Note: the PDK is modified. The flow below ran on ASAP7 with modified .lib files, in which the cells' delays, pin capacitances and power were randomly rescaled. The results are therefore not those of the original ASAP7. The other PDK files (.lef, .gds, wire RC) are unchanged.

## src/rtl/serial_subtractor.sv

```systemverilog
// serial_subtractor
//   Bit-serial unsigned subtractor computing a - b modulo 2^WIDTH, one bit
//   per clock, LSB first, using a single full-subtractor cell.
//
//   Optional feature: define SUB_FLAGS_EN to build the zero/negative/overflow
//   status flags. Without it those outputs are tied to 0.
//
//   Ports
//     clk       in   clock, rising edge
//     rst       in   synchronous active-high reset
//     start     in   request a subtraction (accepted in IDLE or DONE)
//     a, b      in   minuend / subtrahend, captured when start is accepted
//     busy      out  subtraction in progress
//     done      out  one-cycle pulse, result and flags valid
//     result    out  a - b modulo 2^WIDTH
//     borrow    out  final borrow-out (a < b unsigned)
//     zero      out  result == 0
//     negative  out  result MSB
//     overflow  out  signed overflow of the subtraction
//
//   state | meaning
//   IDLE  | waiting for start
//   RUN   | processing one bit per cycle, WIDTH cycles
//   DONE  | one-cycle done pulse; start here re-enters RUN directly
module serial_subtractor #(
    parameter int WIDTH = 32
) (
    input  logic             clk,
    input  logic             rst,
    input  logic             start,
    input  logic [WIDTH-1:0] a,
    input  logic [WIDTH-1:0] b,
    output logic             busy,
    output logic             done,
    output logic [WIDTH-1:0] result,
    output logic             borrow,
    output logic             zero,
    output logic             negative,
    output logic             overflow
);

    localparam int CW = $clog2(WIDTH);
    localparam logic [CW-1:0] LAST_BIT = CW'(WIDTH - 1);

    typedef enum logic [1:0] {
        IDLE = 2'd0,
        RUN  = 2'd1,
        DONE = 2'd2
    } state_t;

    state_t state, state_nxt;

    logic             accept;
    logic             last_bit;
    logic [CW-1:0]    bit_cnt;
    logic             bin;
    logic [WIDTH-1:0] a_sh;
    logic [WIDTH-1:0] b_sh;
    logic [WIDTH-1:0] acc;
    logic             d;
    logic             bout;
    logic [WIDTH-1:0] res_final;

    // Full-subtractor cell on the current LSBs of the operand shift registers.
    assign d    = a_sh[0] ^ b_sh[0] ^ bin;
    assign bout = (~a_sh[0] & b_sh[0]) | (~(a_sh[0] ^ b_sh[0]) & bin);

    // Complete difference as it will look after the final bit is shifted in.
    assign res_final = {d, acc[WIDTH-1:1]};
    assign last_bit  = (bit_cnt == LAST_BIT);

    always_ff @(posedge clk) begin
        if (rst) begin
            state <= IDLE;
        end else begin
            state <= state_nxt;
        end
    end

    always_comb begin
        state_nxt = state;
        busy      = 1'b0;
        done      = 1'b0;
        accept    = 1'b0;
        case (state)
            IDLE: begin
                if (start) begin
                    accept    = 1'b1;
                    state_nxt = RUN;
                end
            end
            RUN: begin
                busy = 1'b1;
                if (last_bit) begin
                    state_nxt = DONE;
                end
            end
            DONE: begin
                done = 1'b1;
                if (start) begin
                    accept    = 1'b1;
                    state_nxt = RUN;
                end else begin
                    state_nxt = IDLE;
                end
            end
            default: state_nxt = IDLE;
        endcase
    end

    always_ff @(posedge clk) begin
        if (rst) begin
            bit_cnt <= '0;
            bin     <= 1'b0;
            a_sh    <= '0;
            b_sh    <= '0;
            acc     <= '0;
            result  <= '0;
            borrow  <= 1'b0;
        end else if (accept) begin
            a_sh    <= a;
            b_sh    <= b;
            bit_cnt <= '0;
            bin     <= 1'b0;
        end else if (busy) begin
            a_sh    <= a_sh >> 1;
            b_sh    <= b_sh >> 1;
            acc     <= res_final;
            bin     <= bout;
            bit_cnt <= last_bit ? '0 : bit_cnt + 1'b1;
            // Outputs change only when the last bit is done, never mid-run.
            if (last_bit) begin
                result <= res_final;
                borrow <= bout;
            end
        end
    end

`ifdef SUB_FLAGS_EN
    logic a_msb;
    logic b_msb;

    always_ff @(posedge clk) begin
        if (rst) begin
            a_msb    <= 1'b0;
            b_msb    <= 1'b0;
            zero     <= 1'b0;
            negative <= 1'b0;
            overflow <= 1'b0;
        end else begin
            // Operand sign bits are kept aside because a_sh/b_sh shift them out.
            if (accept) begin
                a_msb <= a[WIDTH-1];
                b_msb <= b[WIDTH-1];
            end
            if (busy && last_bit) begin
                zero     <= (res_final == '0);
                negative <= d;
                overflow <= (a_msb != b_msb) && (d != a_msb);
            end
        end
    end
`else
    assign zero     = 1'b0;
    assign negative = 1'b0;
    assign overflow = 1'b0;
`endif

endmodule
```

## config.mk

```make
export PLATFORM = asap7
export DESIGN_NAME = serial_subtractor
export DESIGN_NICKNAME = d
export VERILOG_FILES = /design/src/rtl/serial_subtractor.sv
export SDC_FILE = /design/constraint.sdc
export NUM_CORES = 1
export LEC_CHECK = 0
export ABC_CLOCK_PERIOD_IN_PS = 850
export BUFFER_PORTS_ARGS = -buffer_cell BUFx4_ASAP7_75t_R
export CAP_MARGIN = 15
export CORE_MARGIN = 1.5
export CORE_UTILIZATION = 63
export CORNER = WC
export CTS_CLUSTER_DIAMETER = 10
export CTS_CLUSTER_SIZE = 28
export DETAILED_ROUTE_END_ITERATION = 10
export HOLD_SLACK_MARGIN = 5.0
export PLACE_DENSITY = 0.88
export SYNTH_ARGS = -nofsm -noshare
export SYNTH_HDL_FRONTEND = slang
export SYNTH_SLANG_ARGS = --single-unit
export WC_NLDM_LIB_FILES = /design/modified/asap7sc7p5t_AO_RVT_SS_nldm_211120.lib /design/modified/asap7sc7p5t_INVBUF_RVT_SS_nldm_220122.lib /design/modified/asap7sc7p5t_OA_RVT_SS_nldm_211120.lib /design/modified/asap7sc7p5t_SIMPLE_RVT_SS_nldm_211120.lib /design/modified/asap7sc7p5t_SEQ_RVT_SS_nldm_220123.lib
```

## constraint.sdc

```tcl
# times in ps, capacitances in fF
create_clock -name clk -period 850 [get_ports clk]
set_input_delay 42.5 -clock clk [delete_from_list [all_inputs] [get_ports clk]]
set_output_delay 42.5 -clock clk [all_outputs]
set_load 10 [all_outputs]
```

## asap7_excerpts/config.mk

```make
# Some lines of asap7/config.mk
# The design's config.mk overrides what is set with ?=.
export DONT_USE_CELLS          = *x1p*_ASAP7* *xp*_ASAP7*
export DONT_USE_CELLS          += SDF* ICG*
export MIN_ROUTING_LAYER       ?= M2
export MIN_CLK_ROUTING_LAYER   ?= M4
export MAX_ROUTING_LAYER       ?= M7
```

## asap7_excerpts/tech.lef

```lef
# Some lines of asap7/lef/asap7_tech_1x_201209.lef
LAYER M2
  TYPE ROUTING ;
  DIRECTION HORIZONTAL ;
  WIDTH 0.018 ;
  PITCH 0.045 0.036 ;
END M2
LAYER M3
  TYPE ROUTING ;
  DIRECTION VERTICAL ;
  PITCH 0.036 ;
  WIDTH 0.018 ;
END M3
LAYER M4
  TYPE ROUTING ;
  DIRECTION HORIZONTAL ;
  PITCH 0.048 ;
  WIDTH 0.024 ;
END M4
LAYER M5
  TYPE ROUTING ;
  DIRECTION VERTICAL ;
  PITCH 0.048 ;
  WIDTH 0.024 ;
END M5
LAYER M6
  TYPE ROUTING ;
  DIRECTION HORIZONTAL ;
  PITCH 0.064 ;
  WIDTH 0.032 ;
END M6
LAYER M7
  TYPE ROUTING ;
  DIRECTION VERTICAL ;
  PITCH 0.064 ;
  WIDTH 0.032 ;
  TYPE ROUTING ;
  DIRECTION VERTICAL ;
END M7
# Some lines of asap7/lef/asap7sc7p5t_28_R_1x_220121a.lef
SITE asap7sc7p5t
  CLASS CORE ;
  SIZE 0.054 BY 0.270 ;
END asap7sc7p5t
```

## asap7_excerpts/setRC.tcl

```tcl
# Some lines of asap7/setRC.tcl
# Resistance in kohm and capacitance in fF, per um of wire. Final timing uses extracted values instead.
set_layer_rc -layer M2 -resistance 4.62311E-02 -capacitance 1.84542E-01
set_layer_rc -layer M3 -resistance 3.63251E-02 -capacitance 1.53955E-01
set_layer_rc -layer M4 -resistance 2.03083E-02 -capacitance 1.89434E-01
set_layer_rc -layer M5 -resistance 1.93005E-02 -capacitance 1.71593E-01
set_layer_rc -layer M6 -resistance 1.18619E-02 -capacitance 1.76146E-01
set_layer_rc -layer M7 -resistance 1.25311E-02 -capacitance 1.47030E-01
set_wire_rc -signal -resistance 3.23151E-02 -capacitance 1.73323E-01
set_wire_rc -clock -resistance 5.13971E-02 -capacitance 1.44549E-01
```

## asap7_excerpts/modified/cells.lib

```liberty
/* modified .lib: these are not the original PDK's values */
/* An excerpt, not the whole library; the values are the modified ones that the flow read. Cells:
   for some kinds of gate, the type with the most total area after synthesis (run 1). It also covers
   part of the worst setup path after layout (run 1). Some of that path's arcs have their delay
   table, with only the index points near the path's slews and loads. The other tables are samples,
   cut to their first index points. Units and nominal conditions, the same in each file, are given
   once. Everything else is left out. */
/* /design/modified/asap7sc7p5t_AO_RVT_SS_nldm_211120.lib (modified) */
library (asap7sc7p5t_AO_RVT_SS_nldm_211120) {
  delay_model : table_lookup;
  capacitive_load_unit (1,ff);
  leakage_power_unit : "1pW";
  time_unit : "1ps";
  voltage_unit : "1V";
  input_threshold_pct_fall : 50;
  input_threshold_pct_rise : 50;
  nom_voltage : 0.63;
  output_threshold_pct_fall : 50;
  output_threshold_pct_rise : 50;
  slew_lower_threshold_pct_fall : 10;
  slew_lower_threshold_pct_rise : 10;
  slew_upper_threshold_pct_fall : 90;
  slew_upper_threshold_pct_rise : 90;
  lu_table_template (delay_template_7x7_x1) {
    variable_1 : input_net_transition;
    variable_2 : total_output_net_capacitance;
  }
  cell (AO32x1_ASAP7_75t_R) {
    area : 0.11664;
    leakage_power () {
      value : 2019.35;
    }
    pin (Y) {
      direction : output;
      function : "(A1 * A2 * A3) + (B1 * B2)";
      max_capacitance : 46.08;
      timing () {
        related_pin : "A1";
        timing_sense : positive_unate;
        timing_type : combinational;
        cell_rise (delay_template_7x7_x1) {
          index_1 ("5, 10");
          index_2 ("0.72, 1.44, 2.88");
          values ( \
            "27.5607, 32.5697, 41.3253", \
            "28.7201, 33.742, 42.4678" \
          );
        }
      }
    }
    pin (A1) {
      direction : input;
      capacitance : 0.359573;
    }
    pin (A2) {
      direction : input;
      capacitance : 0.294798;
    }
    pin (A3) {
      direction : input;
      capacitance : 0.331989;
    }
    pin (B1) {
      direction : input;
      capacitance : 0.319852;
    }
    pin (B2) {
      direction : input;
      capacitance : 0.287282;
    }
  }
}
/* /design/modified/asap7sc7p5t_INVBUF_RVT_SS_nldm_220122.lib (modified) */
library (asap7sc7p5t_INVBUF_RVT_SS_nldm_211120) {
  lu_table_template (delay_template_7x7_x1) {
    variable_1 : input_net_transition;
    variable_2 : total_output_net_capacitance;
  }
  power_lut_template (power_template_7x7_x1) {
    variable_1 : input_transition_time;
    variable_2 : total_output_net_capacitance;
  }
  cell (BUFx2_ASAP7_75t_R) {
    area : 0.0729;
    leakage_power () {
      value : 1301.27;
    }
    pin (Y) {
      direction : output;
      function : "A";
      max_capacitance : 92.16;
      internal_power () {
        related_pin : "A";
        rise_power (power_template_7x7_x1) {
          index_1 ("5, 10, 20");
          index_2 ("1.44, 2.88");
          values ( \
            "0.194446, 0.203303", \
            "0.191758, 0.200318", \
            "0.185844, 0.193097" \
          );
        }
      }
    }
    pin (A) {
      direction : input;
      capacitance : 0.410265;
    }
  }
  cell (BUFx4_ASAP7_75t_R) {
    area : 0.10206;
    pin (Y) {
      direction : output;
      function : "A";
      max_capacitance : 184.32;
      timing () {
        related_pin : "A";
        timing_sense : positive_unate;
        timing_type : combinational;
        cell_fall (delay_template_7x7_x1) {
          index_1 ("160, 320");
          index_2 ("5.76, 11.52, 23.04");
          values ( \
            "101.79, 112.415, 129.91", \
            "131.748, 143.421, 161.885" \
          );
        }
      }
    }
    pin (A) {
      direction : input;
      capacitance : 0.414222;
    }
  }
  cell (INVx1_ASAP7_75t_R) {
    area : 0.04374;
    leakage_power () {
      value : 636.442;
    }
    pin (Y) {
      direction : output;
      function : "!A";
      max_capacitance : 46.08;
    }
    pin (A) {
      direction : input;
      capacitance : 0.659793;
    }
  }
  cell (INVx2_ASAP7_75t_R) {
    area : 0.05832;
    pin (Y) {
      direction : output;
      function : "!A";
      max_capacitance : 92.16;
      timing () {
        related_pin : "A";
        timing_sense : negative_unate;
        timing_type : combinational;
        cell_fall (delay_template_7x7_x1) {
          index_1 ("40, 80");
          index_2 ("11.52, 23.04");
          values ( \
            "54.6349, 88.1456", \
            "73.0104, 106.697" \
          );
        }
      }
    }
    pin (A) {
      direction : input;
      capacitance : 1.26467;
    }
  }
  cell (INVx3_ASAP7_75t_R) {
    area : 0.0729;
    pin (Y) {
      direction : output;
      function : "!A";
      max_capacitance : 92.16;
      timing () {
        related_pin : "A";
        timing_sense : negative_unate;
        timing_type : combinational;
        cell_fall (delay_template_7x7_x1) {
          index_1 ("40, 80, 160");
          index_2 ("11.52, 23.04, 46.08");
          values ( \
            "43.609, 65.9975, 110.51", \
            "59.9185, 84.6089, 129.114", \
            "82.7506, 116.708, 166.589" \
          );
        }
      }
    }
    pin (A) {
      direction : input;
      capacitance : 1.87207;
    }
  }
}
/* /design/modified/asap7sc7p5t_OA_RVT_SS_nldm_211120.lib (modified) */
library (asap7sc7p5t_OA_RVT_SS_nldm_211120) {
  lu_table_template (delay_template_7x7_x1) {
    variable_1 : input_net_transition;
    variable_2 : total_output_net_capacitance;
  }
  cell (OA211x2_ASAP7_75t_R) {
    area : 0.11664;
    leakage_power () {
      value : 1705.99;
    }
    pin (Y) {
      direction : output;
      function : "(A1 * B * C) + (A2 * B * C)";
      max_capacitance : 92.16;
      timing () {
        related_pin : "A1";
        timing_sense : positive_unate;
        timing_type : combinational;
        cell_rise (delay_template_7x7_x1) {
          index_1 ("5, 10");
          index_2 ("1.44, 2.88");
          values ( \
            "27.2404, 31.938", \
            "28.2394, 32.9255" \
          );
        }
      }
    }
    pin (A1) {
      direction : input;
      capacitance : 0.411791;
    }
    pin (A2) {
      direction : input;
      capacitance : 0.438077;
    }
    pin (B) {
      direction : input;
      capacitance : 0.332097;
    }
    pin (C) {
      direction : input;
      capacitance : 0.341392;
    }
  }
}
/* /design/modified/asap7sc7p5t_SIMPLE_RVT_SS_nldm_211120.lib (modified) */
library (asap7sc7p5t_SIMPLE_RVT_SS_nldm_211120) {
  lu_table_template (delay_template_7x7_x1) {
    variable_1 : input_net_transition;
    variable_2 : total_output_net_capacitance;
  }
  power_lut_template (power_template_7x7_x1) {
    variable_1 : input_transition_time;
    variable_2 : total_output_net_capacitance;
  }
  cell (AND2x2_ASAP7_75t_R) {
    area : 0.08748;
    leakage_power () {
      value : 2461.72;
    }
    pin (Y) {
      direction : output;
      function : "(A * B)";
      max_capacitance : 92.16;
      timing () {
        related_pin : "A";
        timing_sense : positive_unate;
        timing_type : combinational;
        cell_rise (delay_template_7x7_x1) {
          index_1 ("5, 10");
          index_2 ("1.44, 2.88, 5.76");
          values ( \
            "26.6317, 31.9717, 41.3769", \
            "27.9737, 33.3111, 42.7229" \
          );
        }
      }
    }
    pin (A) {
      direction : input;
      capacitance : 0.340097;
    }
    pin (B) {
      direction : input;
      capacitance : 0.372695;
    }
  }
  cell (FAx1_ASAP7_75t_R) {
    area : 0.20412;
    leakage_power () {
      value : 2213.03;
    }
    pin (CON) {
      direction : output;
      function : "(!A * !B) + (!A * !CI) + (!B * !CI)";
      max_capacitance : 46.08;
      timing () {
        related_pin : "A";
        timing_sense : negative_unate;
        timing_type : combinational;
        cell_rise (delay_template_7x7_x1) {
          index_1 ("5, 10");
          index_2 ("0.72, 1.44, 2.88");
          values ( \
            "22.929, 30.2643, 44.8115", \
            "24.2684, 31.6261, 46.2081" \
          );
        }
      }
    }
    pin (SN) {
      direction : output;
      function : "(A * B * !CI) + (A * !B * CI) + (!A * B * CI) + (!A * !B * !CI)";
      max_capacitance : 46.08;
    }
    pin (A) {
      direction : input;
      capacitance : 1.37876;
    }
    pin (B) {
      direction : input;
      capacitance : 1.50861;
    }
    pin (CI) {
      direction : input;
      capacitance : 1.1448;
    }
  }
  cell (NAND2x1_ASAP7_75t_R) {
    area : 0.08748;
    leakage_power () {
      value : 1203.48;
    }
    pin (Y) {
      direction : output;
      function : "(!A) + (!B)";
      max_capacitance : 46.08;
      internal_power () {
        related_pin : "B";
        rise_power (power_template_7x7_x1) {
          index_1 ("5, 10");
          index_2 ("0.72, 1.44, 2.88");
          values ( \
            "0.201284, 0.20758, 0.21216", \
            "0.193018, 0.200901, 0.206361" \
          );
        }
      }
    }
    pin (A) {
      direction : input;
      capacitance : 0.767666;
    }
    pin (B) {
      direction : input;
      capacitance : 0.767289;
    }
  }
  cell (NAND2x2_ASAP7_75t_R) {
    area : 0.1458;
    pin (Y) {
      direction : output;
      function : "(!A) + (!B)";
      max_capacitance : 92.16;
      timing () {
        related_pin : "A";
        timing_sense : negative_unate;
        timing_type : combinational;
        cell_rise (delay_template_7x7_x1) {
          index_1 ("40, 80, 160, 320");
          index_2 ("11.52, 23.04");
          values ( \
            "42.4544, 68.2506", \
            "52.8393, 78.8872", \
            "71.9341, 100.182", \
            "98.3024, 137.025" \
          );
        }
      }
    }
    pin (A) {
      direction : input;
      capacitance : 1.48671;
    }
    pin (B) {
      direction : input;
      capacitance : 1.58609;
    }
  }
  cell (NOR2x1_ASAP7_75t_R) {
    area : 0.08748;
    leakage_power () {
      value : 1163.18;
    }
    pin (Y) {
      direction : output;
      function : "(!A * !B)";
      max_capacitance : 46.08;
      timing () {
        related_pin : "A";
        timing_sense : negative_unate;
        timing_type : combinational;
        cell_rise (delay_template_7x7_x1) {
          index_1 ("5, 10");
          index_2 ("0.72, 1.44, 2.88");
          values ( \
            "12.1319, 16.1775, 24.1803", \
            "13.5518, 17.6274, 25.6632" \
          );
        }
      }
    }
    pin (A) {
      direction : input;
      capacitance : 0.770968;
    }
    pin (B) {
      direction : input;
      capacitance : 0.783636;
    }
  }
  cell (OR3x1_ASAP7_75t_R) {
    area : 0.08748;
    leakage_power () {
      value : 1538.23;
    }
    pin (Y) {
      direction : output;
      function : "(A) + (B) + (C)";
      max_capacitance : 46.08;
      timing () {
        related_pin : "A";
        timing_sense : positive_unate;
        timing_type : combinational;
        cell_rise (delay_template_7x7_x1) {
          index_1 ("5, 10, 20");
          index_2 ("0.72, 1.44");
          values ( \
            "16.1707, 20.2673", \
            "17.6366, 21.7534", \
            "20.5602, 24.6551" \
          );
        }
      }
    }
    pin (A) {
      direction : input;
      capacitance : 0.477786;
    }
    pin (B) {
      direction : input;
      capacitance : 0.444486;
    }
    pin (C) {
      direction : input;
      capacitance : 0.444939;
    }
  }
  cell (TIELOx1_ASAP7_75t_R) {
    area : 0.04374;
    leakage_power () {
      value : 2.44897;
    }
    pin (L) {
      direction : output;
      function : "0";
    }
  }
  cell (XOR2x2_ASAP7_75t_R) {
    area : 0.16038;
    leakage_power () {
      value : 2336.99;
    }
    pin (Y) {
      direction : output;
      function : "(A * !B) + (!A * B)";
      max_capacitance : 92.16;
      timing () {
        related_pin : "A";
        timing_sense : positive_unate;
        timing_type : combinational;
        when : "!B";
        cell_rise (delay_template_7x7_x1) {
          index_1 ("5, 10");
          index_2 ("1.44, 2.88, 5.76");
          values ( \
            "24.9454, 29.5561, 37.5005", \
            "26.0453, 30.6462, 38.5849" \
          );
        }
      }
    }
    pin (A) {
      direction : input;
      capacitance : 0.771002;
    }
    pin (B) {
      direction : input;
      capacitance : 0.820052;
    }
  }
}
/* /design/modified/asap7sc7p5t_SEQ_RVT_SS_nldm_220123.lib (modified) */
library (asap7sc7p5t_SEQ_RVT_SS_nldm_220123) {
  lu_table_template (delay_template_7x7) {
    variable_1 : input_net_transition;
    variable_2 : total_output_net_capacitance;
  }
  power_lut_template (passive_power_template_7x1) {
    variable_1 : input_transition_time;
  }
  cell (DFFHQNx1_ASAP7_75t_R) {
    area : 0.2916;
    leakage_power () {
      value : 3400.1;
    }
    pin (QN) {
      direction : output;
      function : "IQN";
      max_capacitance : 46.08;
      timing () {
        related_pin : "CLK";
        timing_sense : non_unate;
        timing_type : rising_edge;
        cell_rise (delay_template_7x7) {
          index_1 ("10, 20, 40");
          index_2 ("2.88, 5.76");
          values ( \
            "68.1409, 83.9715", \
            "70.8938, 86.7308", \
            "75.9922, 91.8263" \
          );
        }
      }
    }
    pin (CLK) {
      direction : input;
      capacitance : 0.464504;
      internal_power () {
        when : "(!D * !QN)";
        fall_power (passive_power_template_7x1) {
          index_1 ("5, 10, 20");
          values ( \
            "0.640849, 0.637863, 0.632045" \
          );
        }
      }
    }
    pin (D) {
      direction : input;
      capacitance : 0.545715;
    }
    ff (IQN,IQNN) {
      clocked_on : "CLK";
      next_state : "!D";
    }
  }
}
```

# results with the modified .lib
Cells and area after synthesis (run 1), for the excerpt's cell types
{"cell": "DFFHQNx1", "count": 136, "area_um2": 39.658}
{"cell": "NAND2x1", "count": 113, "area_um2": 9.885}
{"cell": "BUFx2", "count": 134, "area_um2": 9.769}
{"cell": "OA211x2", "count": 66, "area_um2": 7.698}
{"cell": "AO32x1", "count": 38, "area_um2": 4.432}
{"cell": "INVx1", "count": 90, "area_um2": 3.937}
{"cell": "AND2x2", "count": 41, "area_um2": 3.587}
{"cell": "OR3x1", "count": 9, "area_um2": 0.787}
{"cell": "NOR2x1", "count": 4, "area_um2": 0.350}
{"cell": "FAx1", "count": 1, "area_um2": 0.204}
{"cell": "INVx2", "count": 3, "area_um2": 0.175}
{"cell": "XOR2x2", "count": 1, "area_um2": 0.160}
{"cell": "NAND2x2", "count": 1, "area_um2": 0.146}
{"cell": "TIELOx1", "count": 1, "area_um2": 0.044}
{"cell": "other types (13)", "count": 127, "area_um2": 15.032}
{"cell": "all cells", "count": 765, "area_um2": 95.864}

Worst setup path after layout (run 1), arc by arc
With extracted wires. A load is pins plus wire; the timer also models wire resistance, so a delay can differ from the table's value at that load.
{"block": "layout_path_start", "kind": "flip-flop to output port", "launch_clk_at_ps": 128.9}
{"cell": "DFFHQNx1", "pins": "CLK -> QN", "edges": "rise -> rise", "input_wire_delay_ps": 0.0, "in_slew_ps": 23.5, "fanout": 9, "output_load_fF": 5.59, "cell_delay_ps": 86.5}
{"cell": "INVx2", "pins": "A -> Y", "edges": "rise -> fall", "input_wire_delay_ps": 0.3, "in_slew_ps": 73.0, "fanout": 31, "output_load_fF": 16.52, "cell_delay_ps": 82.5}
{"cell": "NAND2x2", "pins": "A -> Y", "edges": "fall -> rise", "input_wire_delay_ps": 2.1, "in_slew_ps": 118.1, "fanout": 33, "output_load_fF": 21.97, "cell_delay_ps": 84.9}
{"cell": "INVx3", "pins": "A -> Y", "edges": "rise -> fall", "input_wire_delay_ps": 4.4, "in_slew_ps": 137.7, "fanout": 42, "output_load_fF": 30.19, "cell_delay_ps": 117.5}
{"cell": "BUFx4", "pins": "A -> Y", "edges": "fall -> fall", "input_wire_delay_ps": 12.4, "in_slew_ps": 166.1, "fanout": 1, "output_load_fF": 10.19, "cell_delay_ps": 110.6}
{"block": "layout_path_end", "arrival_time_ps": 631.4, "required_ps": 807.5, "setup_slack_ps": 176.1}

# results with the modified .lib
==> impl_metrics.tcl, run 1 <==
set metrics [dict create \
    synth_ff_type "DFFHQNx1" \
    power.total_mw 0.496 \
    cap_viol_max_count 0 \
    postRouteWirelength_um 1660 \
    syn_inst 765 \
    r2r_start "state[0]$_SDFFE_PP0P_" \
    r2r-end "b_sh[27]$_SDFFE_PP0P_" \
    period_share 0.793 \
    place_congestion 0.514 \
    ys_warn_count 1 \
    clock.fmax_mhz 1480 \
    fill_cells 646 \
    tns_ps 0 \
    finalMaxSlewViolations 0 \
    post_cts.repair.setup_buffers 0 \
    dieArea_um2 235 \
    syn-cell-area_um2 95.9 \
    cts_tree "built" \
    drc 0 \
    ctsHoldBuffers 71 \
    fin_crit_ps 674 \
    setup_viol 0 \
    cts.sinks 136 \
    syn_area_per_cell_um2 0.125 \
    root_buffer "BUFx4" \
    end_kind "output port" \
    grt_usage 0.0876 \
    fin_ws_ps 176 \
    ys_seq_area_frac 0.414 \
    cts_buffer_depth 2 \
    cp-startpoint "state[0]$_SDFFE_PP0P_" \
    antenna-diode-count 0 \
    layout.nets 867 \
    start_kind "flip-flop" \
    final_antenna_net_count 0 \
    cp_max_fo 42 \
    critPathKind "reg -> out" \
    synth_seq_cells 136 \
    wl_per_cell_um 1.84 \
    grt_first_pass_wirelength_um 2680 \
    overflow 0 \
    io_buffers 101 \
    synthDistinctLibCells 27 \
    io_pins 105 \
    crit_path_end "busy" \
    core_um2 150 \
    insertion_delay_ps 129 \
    cp.arrival_ps 631 \
    status "finished clean" \
    place_hpwl_um 1030 \
    slew_headroom 0.244 \
    ctsResizeCount 0 \
    pre_cts_ws_ps 282 \
    vias 6265 \
    vias_per_cell 6.95 \
    rows 45 \
    h-tree-depth 4 \
    initial_core_util 0.641 \
    area_delta_synth_final_pct 10.2 \
    hold_slack_ps 14.4 \
    p_leak_nw 1270 \
    first_pass_iters 4 \
    fin_worst_skew_ps 8.36 \
    worst-r2r-cell-count 5 \
    path_clk_slew_ps 24 \
    die_h_um 15.3 \
    cts_buffers 17 \
    hp-class "in -> reg" \
    drt_iter0_markers 217 \
    grt_pass1_vias 5795 \
    finalHoldViolCount 0 \
    tightest_slew_ps 242 \
    reg2reg_setup_slack_ps 255 \
    die_x_um 15.3 \
    synthArstFlopShare 0 \
    vdd_ir_drop_max_v 0.00173 \
    grt_max_degree 80 \
    rsz0062_at_grt "false" \
    p_per_area_nw_per_um2 4700 \
    worstPathRequired_ps 808 \
    drive_above_1_share 0.409 \
]
## cell type report
class / instances / area, um2 / share of cell area
Sequential cell: 136 / 39.7 / 0.376
Multi-Input combinational cell: 366 / 37.4 / 0.354
Timing Repair Buffer: 182 / 16.3 / 0.154
Clock buffer: 25 / 4.83 / 0.0457
Inverter: 93 / 4.16 / 0.0393
Tap cell: 90 / 2.62 / 0.0249
Clock inverter: 7 / 0.481 / 0.00456
Tie cell: 3 / 0.131 / 0.00124
## worst max-delay path: stages (launching register included)
cell	delay [ps]
DFFHQNx1	87
INVx2	83
NAND2x2	85
INVx3	117
BUFx4	111
## power by group
part	total, mW	internal, mW	switching (mW)
sequential	0.239	0.232	0.00574
combinational	0.0683	0.0452	0.0223
clock	0.189	0.133	0.0558
## synthesized netlist by cell type, types with 2 or more instances
master | n | area (um2)
NOR2x1 | 4 | 0.350
BUFx6f | 21 | 3.06
BUFx12f | 3 | 0.787
AO21x1 | 32 | 2.80
AO221x1 | 21 | 3.06
AND3x1 | 5 | 0.437
AO32x1 | 38 | 4.43
INVx2 | 3 | 0.175
BUFx4f | 2 | 0.233
INVx1 | 90 | 3.94
BUFx2 | 134 | 9.77
AOI21x1 | 24 | 2.80
OA21x2 | 4 | 0.408
OR3x1 | 9 | 0.787
BUFx3 | 9 | 0.787
OA211x2 | 66 | 7.70
DFFHQNx1 | 136 | 39.7
NAND2x1 | 113 | 9.89
AND2x2 | 41 | 3.59
OAI21x1 | 3 | 0.350
## cells in the final DEF (no fill, tap or decap), types with 2 or more instances in the layout
| cell type | n |
|---|---|
| AND2x2 | 41 |
| AND3x1 | 5 |
| AO21x1 | 32 |
| AO221x1 | 21 |
| AO32x1 | 38 |
| AOI21x1 | 24 |
| BUFx10 | 22 |
| BUFx2 | 74 |
| BUFx3 | 7 |
| BUFx4 | 102 |
| BUFx5 | 2 |
| DFFHQNx1 | 136 |
| INVx1 | 89 |
| INVx2 | 5 |
| INVx3 | 5 |
| NAND2x1 | 113 |
| NOR2x1 | 4 |
| OA211x2 | 66 |
| OA21x2 | 4 |
| OAI21x1 | 3 |
| OR3x1 | 9 |
| TIELOx1 | 3 |
## logic make-up after synthesis
kind of cell,after synthesis,synth area share
AOI/OAI and AO/OA,188,0.225
other,1,0.000456
buffers and inverters,262,0.196
DFF,136,0.414
xor gates and xnor gates,1,0.00167
and+or+nand+nor,176,0.162
adders and majority gates,1,0.00213
## worst min-delay path by stage
| stage | from | to | slack (ps) | depth (start not counted) |
|---|---|---|---|---|
| 2_1_floorplan | a[31] | a_sh[31]$_SDFFE_PP0P_ | 51 | 2 |
| 5_1_grt | a[5] | a_sh[5]$_SDFFE_PP0P_ | 6 | 4 |
| 6_report | b[28] | b_sh[28]$_SDFFE_PP0P_ | 14 | 5 |
| 3_5_place_dp | b_sh[10]$_SDFFE_PP0P_ | b_sh[10]$_SDFFE_PP0P_ | 55 | 1 |
| 3_3_place_gp | b_sh[17]$_SDFFE_PP0P_ | b_sh[17]$_SDFFE_PP0P_ | 55 | 1 |
| 4_1_cts | b[30] | b_sh[30]$_SDFFE_PP0P_ | 5 | 4 |
## registers in the layout (all words and copies together), names as in the netlist
name,flops
b_sh,32
bit_cnt,5
borrow,1
result,32
bin,1
acc,31
state,2
a_sh,32
## routing by layer
layer  track usage  wire length [um]  share of wire
M5          0.0331                73          0.044
M7               0                 0              0
M6               0                 0              0
M3           0.172               814           0.49
M2           0.186               582           0.35
M4          0.0377               186           0.11
## through the flow
step,std cells,cell area [um2],utilization
3_5_place_dp,796,94.9,0.634
2_1_floorplan,767,96.0,-
3_3_place_gp,796,94.9,0.634
6_report,902,106,0.706
4_1_cts,899,105,0.704
5_1_grt,902,106,0.706
No activity file was read; power rests on OpenSTA's default activity.
==> run 2, diff against run 1 <==
--- a/config.mk
+++ b/config.mk
@@ -5,17 +5,17 @@
 export SDC_FILE = /design/constraint.sdc
 export NUM_CORES = 1
 export LEC_CHECK = 0
-export ABC_CLOCK_PERIOD_IN_PS = 850
+export ABC_CLOCK_PERIOD_IN_PS = 640
 export BUFFER_PORTS_ARGS = -buffer_cell BUFx4_ASAP7_75t_R
 export CAP_MARGIN = 15
 export CORE_MARGIN = 1.5
-export CORE_UTILIZATION = 63
+export CORE_UTILIZATION = 58
 export CORNER = WC
 export CTS_CLUSTER_DIAMETER = 10
 export CTS_CLUSTER_SIZE = 28
 export DETAILED_ROUTE_END_ITERATION = 10
 export HOLD_SLACK_MARGIN = 5.0
-export PLACE_DENSITY = 0.88
+export PLACE_DENSITY = 0.82
 export SYNTH_ARGS = -nofsm -noshare
 export SYNTH_HDL_FRONTEND = slang
 export SYNTH_SLANG_ARGS = --single-unit
==> constraint.sdc (replaced) <==
# times in ps, capacitances in fF
create_clock -name clk -period 640 [get_ports clk]
set_input_delay 32 -clock clk [delete_from_list [all_inputs] [get_ports clk]]
set_output_delay 32 -clock clk [all_outputs]
set_load 10 [all_outputs]
# results with the modified .lib
==> impl_metrics.tcl, run 2 (synthesized netlist as in run 1, its figures left out) <==
set metrics [dict create \
    m3_wirelength_um 835 \
    hp-start "b[24]" \
    rows 47 \
    path_clk_slew_ps 25 \
    wl_m2_um 650 \
    fin_worst_skew_ps 10.3 \
    grt_first_pass_wirelength_um 2800 \
    end_kind "output port" \
    dieArea_um2 251 \
    initial_core_util 0.590 \
    wl_m4_um 153 \
    vias 6419 \
    top_regs "a_sh x32, b_sh x32, result x32" \
    cap_viol_max_count 0 \
    setup_viol 0 \
    hp-class "in -> reg" \
    place_hpwl_um 1060 \
    slew_headroom 0.238 \
    clock.fmax_mhz 1640 \
    area_delta_synth_final_pct 14.1 \
    start_kind "flip-flop" \
    critPathKind "reg -> out" \
    place_congestion 0.508 \
    insertion_delay_ps 131 \
    h-tree-depth 4 \
    status "finished clean" \
    io_buffers 101 \
    tns_ps 0 \
    drive_above_1_share 0.448 \
    p_per_area_nw_per_um2 5800 \
    grt_pass1_vias 6248 \
    cp.arrival_ps 579 \
    layout.nets 924 \
    drt_iter0_markers 261 \
    period_share 0.954 \
    wl_per_cell_um 1.79 \
    drc 0 \
    finalHoldViolCount 0 \
    final_antenna_net_count 0 \
    vdd_ir_drop_max_v 0.00186 \
    p_leak_nw 1300 \
    core_um2 162 \
    first_pass_iters 4 \
    worstPathRequired_ps 608 \
    fin_crit_ps 611 \
    grt_max_degree 72 \
    vias_per_cell 6.67 \
    tightest_slew_ps 244 \
    die_x_um 15.9 \
    dp.cells 802 \
    antenna-diode-count 0 \
    cp-startpoint "state[0]$_SDFFE_PP0P_" \
    pre_cts_ws_ps 121 \
    cts_buffer_depth 2 \
    post_cts.repair.setup_buffers 0 \
    final_common_cell "DFFHQNx1" \
    cts_tree "built" \
    io_pins 105 \
    grt_usage 0.0843 \
    root_buffer "BUFx4" \
    final-instance-count-excl-fill 963 \
    cts_buffers 17 \
    cts.sinks 136 \
    postRouteWirelength_um 1720 \
    r2r_start "state[0]$_SDFFE_PP0P_" \
    cp_max_fo 53 \
    final_cell_mix "DFFHQNx1, BUFx2, NAND2x1" \
    finalMaxSlewViolations 0 \
    overflow 0 \
    fin_ws_ps 29.2 \
    die_h_um 15.9 \
]
[run 2: cell types whose count changed in the layout (fill, tap and decap cells not counted)]
cell,change
BUFx10,-5
BUFx6f,+2
BUFx2,+55
BUFx5,-1
INVx4,+3
INVx5,+1
INVx2,+2
[run 2: cell type report]
cell class                 count  area [um2]
tap                           94        2.74
timing repair buffer         239        20.6
clock inverter                13       0.962
fill                         736        53.0
sequential                   136        39.7
tie                            3       0.131
multi-input combinational    366        37.4
inverter                      93        4.16
clock buffer                  19        3.69
[run 2: stage by stage]
step	hold slack (ps)	area [um2]	util	total power [mW]
finish	10.5	109	0.673	0.634
CTS	5.29	109	0.670	0.633
detailed placement	55.3	95.3	0.587	0.407
global placement	54.8	95.3	0.587	0.406
global route	3.48	109	0.673	0.647
floorplan	40.9	96.0	-	0.406
[run 2: metal layers]
layer | global-route usage | share of wire | up-vias
M2 | 0.184 | 0.38 | 3378
M7 | 0 | 0 | -
M3 | 0.167 | 0.49 | 350
M4 | 0.0295 | 0.089 | 80
M5 | 0.0314 | 0.046 | 0
M1 | - | - | 2611
M6 | 0 | 0 | 0
[run 2: worst paths after layout]
check	endpoint	slack, ps	depth (start not counted)
setup / recovery	busy	29	4
hold / removal	b_sh[24]$_SDFFE_PP0P_	11	4
setup reg to reg	a_sh[31]$_SDFFE_PP0P_	88	7
hold reg to reg	b_sh[27]$_SDFFE_PP0P_	56	1
[run 2: timing repair]
action                                  CTS  global route
hold endpoints to repair                 65             8
hold buffers                            121             8
endpoints found under the setup margin    0             0
resized for setup                         0             0
[run 2: critical path, stage by stage, from the launching register on]
cell	delay, ps
DFFHQNx1	86
INVx2	30
NAND2x2	71
INVx3	138
BUFx4	115
[run 2: power breakdown]
| group | total, mW | switching, mW | internal, mW |
|---|---|---|---|
| Combinational | 0.0960 | 0.0305 | 0.0646 |
| Clock | 0.221 | 0.0799 | 0.141 |
| Sequential | 0.317 | 0.00755 | 0.309 |
| Total | 0.634 | 0.118 | 0.515 |
==> run 3, diff against run 2 <==
--- a/config.mk
+++ b/config.mk
@@ -15,7 +15,7 @@
 export CTS_CLUSTER_SIZE = 28
 export DETAILED_ROUTE_END_ITERATION = 10
 export HOLD_SLACK_MARGIN = 5.0
-export PLACE_DENSITY = 0.82
+export PLACE_DENSITY_LB_ADDON = 0.08
 export SYNTH_ARGS = -nofsm -noshare
 export SYNTH_HDL_FRONTEND = slang
 export SYNTH_SLANG_ARGS = --single-unit
# results with the modified .lib
==> impl_metrics.tcl, run 3 (synthesized netlist as in run 1, its figures left out) <==
set metrics [dict create \
    wl_per_cell_um 1.73 \
    cap_viol_max_count 0 \
    grt_first_pass_wirelength_um 2730 \
    place_congestion 0.520 \
    die_x_um 15.9 \
    fin_area_um2 109 \
    crit_path_max_incr_delay_ps 100 \
    die_h_um 15.9 \
    grt_usage 0.0818 \
    drive_above_1_share 0.446 \
    final_antenna_net_count 0 \
    fin_ws_ps 176 \
    worstPathRequired_ps 608 \
    power.total_mw 0.629 \
    wl_m4_um 137 \
    area_delta_synth_final_pct 13.8 \
    io_pins 105 \
    root_buffer "BUFx4" \
    period_share 0.725 \
    cp-startpoint "state[0]$_SDFFE_PP0P_" \
    vias 6346 \
    cts_buffers 17 \
    postRouteWirelength_um 1660 \
    cp.arrival_ps 432 \
    r2r-end "b_sh[29]$_SDFFE_PP0P_" \
    worst-r2r-cell-count 4 \
    wl_m2_um 627 \
    cts_tree "built" \
    drc 0 \
    core_um2 162 \
    path_clk_slew_ps 24 \
    top_layer_used "M5" \
    vdd_ir_drop_max_v 0.00210 \
    hold_slack_ps 12.2 \
    antenna-diode-count 0 \
    finalHoldViolCount 0 \
    h-tree-depth 4 \
    final_cell_mix "DFFHQNx1, BUFx2, NAND2x1" \
    tns_ps 0 \
    status "finished clean" \
    grt_pass1_vias 6118 \
    m3_wirelength_um 823 \
    drt_iter0_markers 191 \
    p_per_area_nw_per_um2 5770 \
    path_cells "INVx2, NAND2x2, INVx4, BUFx4" \
    vias_per_cell 6.61 \
    slowest_stage "BUFx4" \
    min_path_cells 5 \
    dp.cells 801 \
    insertion_delay_ps 126 \
    reg2reg_setup_slack_ps 189 \
    rows 47 \
    r2r_start "state[0]$_SDFFE_PP0P_" \
    start_kind "flip-flop" \
    pre_cts_ws_ps 200 \
    crit_path_end "busy" \
    rsz0062_at_grt "false" \
    slew_headroom 0.216 \
    initial_core_util 0.590 \
    cts_buffer_depth 2 \
    dieArea_um2 251 \
    final_common_cell "DFFHQNx1" \
    clock.fmax_mhz 2160 \
    first_pass_iters 4 \
    cp_max_fo 45 \
    layout.nets 922 \
    finalMaxSlewViolations 0 \
    fin_worst_skew_ps 7.97 \
    setup_viol 0 \
    io_buffers 101 \
    critPathKind "reg -> out" \
    fin_util 0.672 \
    fin_crit_ps 464 \
    final-instance-count-excl-fill 960 \
    hp-class "in -> reg" \
    p_leak_nw 1300 \
    end_kind "output port" \
    grt_max_degree 74 \
    top_regs "a_sh x32, b_sh x32, result x32" \
    cts.sinks 136 \
    placed_area_um2 95.2 \
    post_cts.repair.setup_buffers 0 \
    overflow 0 \
    tightest_slew_ps 251 \
    place_hpwl_um 1000 \
]
[run 3: changes by cell type in the layout (fill, tap and decap cells not counted), sizes merged]
| cell | before | now |
|---|---|---|
| BUF | 258 | 255 |
[run 3: routing by layer]
layer,global-route usage,vias to the layer above
M2,0.178,3367
M3,0.162,305
M7,0,-
M4,0.0296,68
M6,0,0
M5,0.0300,0
M1,-,2606
[run 3: what timing repair did]
item | in CTS | in global routing
gates resized for setup | 0 | 0
hold buffers | 101 | 27
endpoints found under the hold margin | 65 | 27
[run 3: final cells by class]
cell class,count,area (um2)
inverter,93,4.17
timing repair buffer,237,20.5
tie,3,0.131
clock buffer,18,3.57
sequential,136,39.7
multi-input combinational,366,37.4
clock inverter,13,0.977
fill,855,53.3
tap,94,2.74
[run 3: worst max-delay path, delay by kind of cell (launching register included)]
kind	cells	cell delay, ps
buf+inv	3	200
flops	1	86
simple gates	1	16
[run 3: worst min path at each step]
stage	startpoint	end	slack, ps
global route	b[2]	b_sh[2]$_SDFFE_PP0P_	7
floorplan	a[31]	a_sh[31]$_SDFFE_PP0P_	41
CTS	a[25]	a_sh[25]$_SDFFE_PP0P_	5
finish	b[2]	b_sh[2]$_SDFFE_PP0P_	12
detailed placement	b_sh[27]$_SDFFE_PP0P_	b_sh[27]$_SDFFE_PP0P_	55
global placement	b_sh[2]$_SDFFE_PP0P_	b_sh[2]$_SDFFE_PP0P_	55
[run 3: where the power goes]
group / switching (mW) / internal, mW / total [mW]
registers: 0.00743 / 0.309 / 0.316
clock network: 0.0795 / 0.138 / 0.217
logic: 0.0300 / 0.0648 / 0.0957
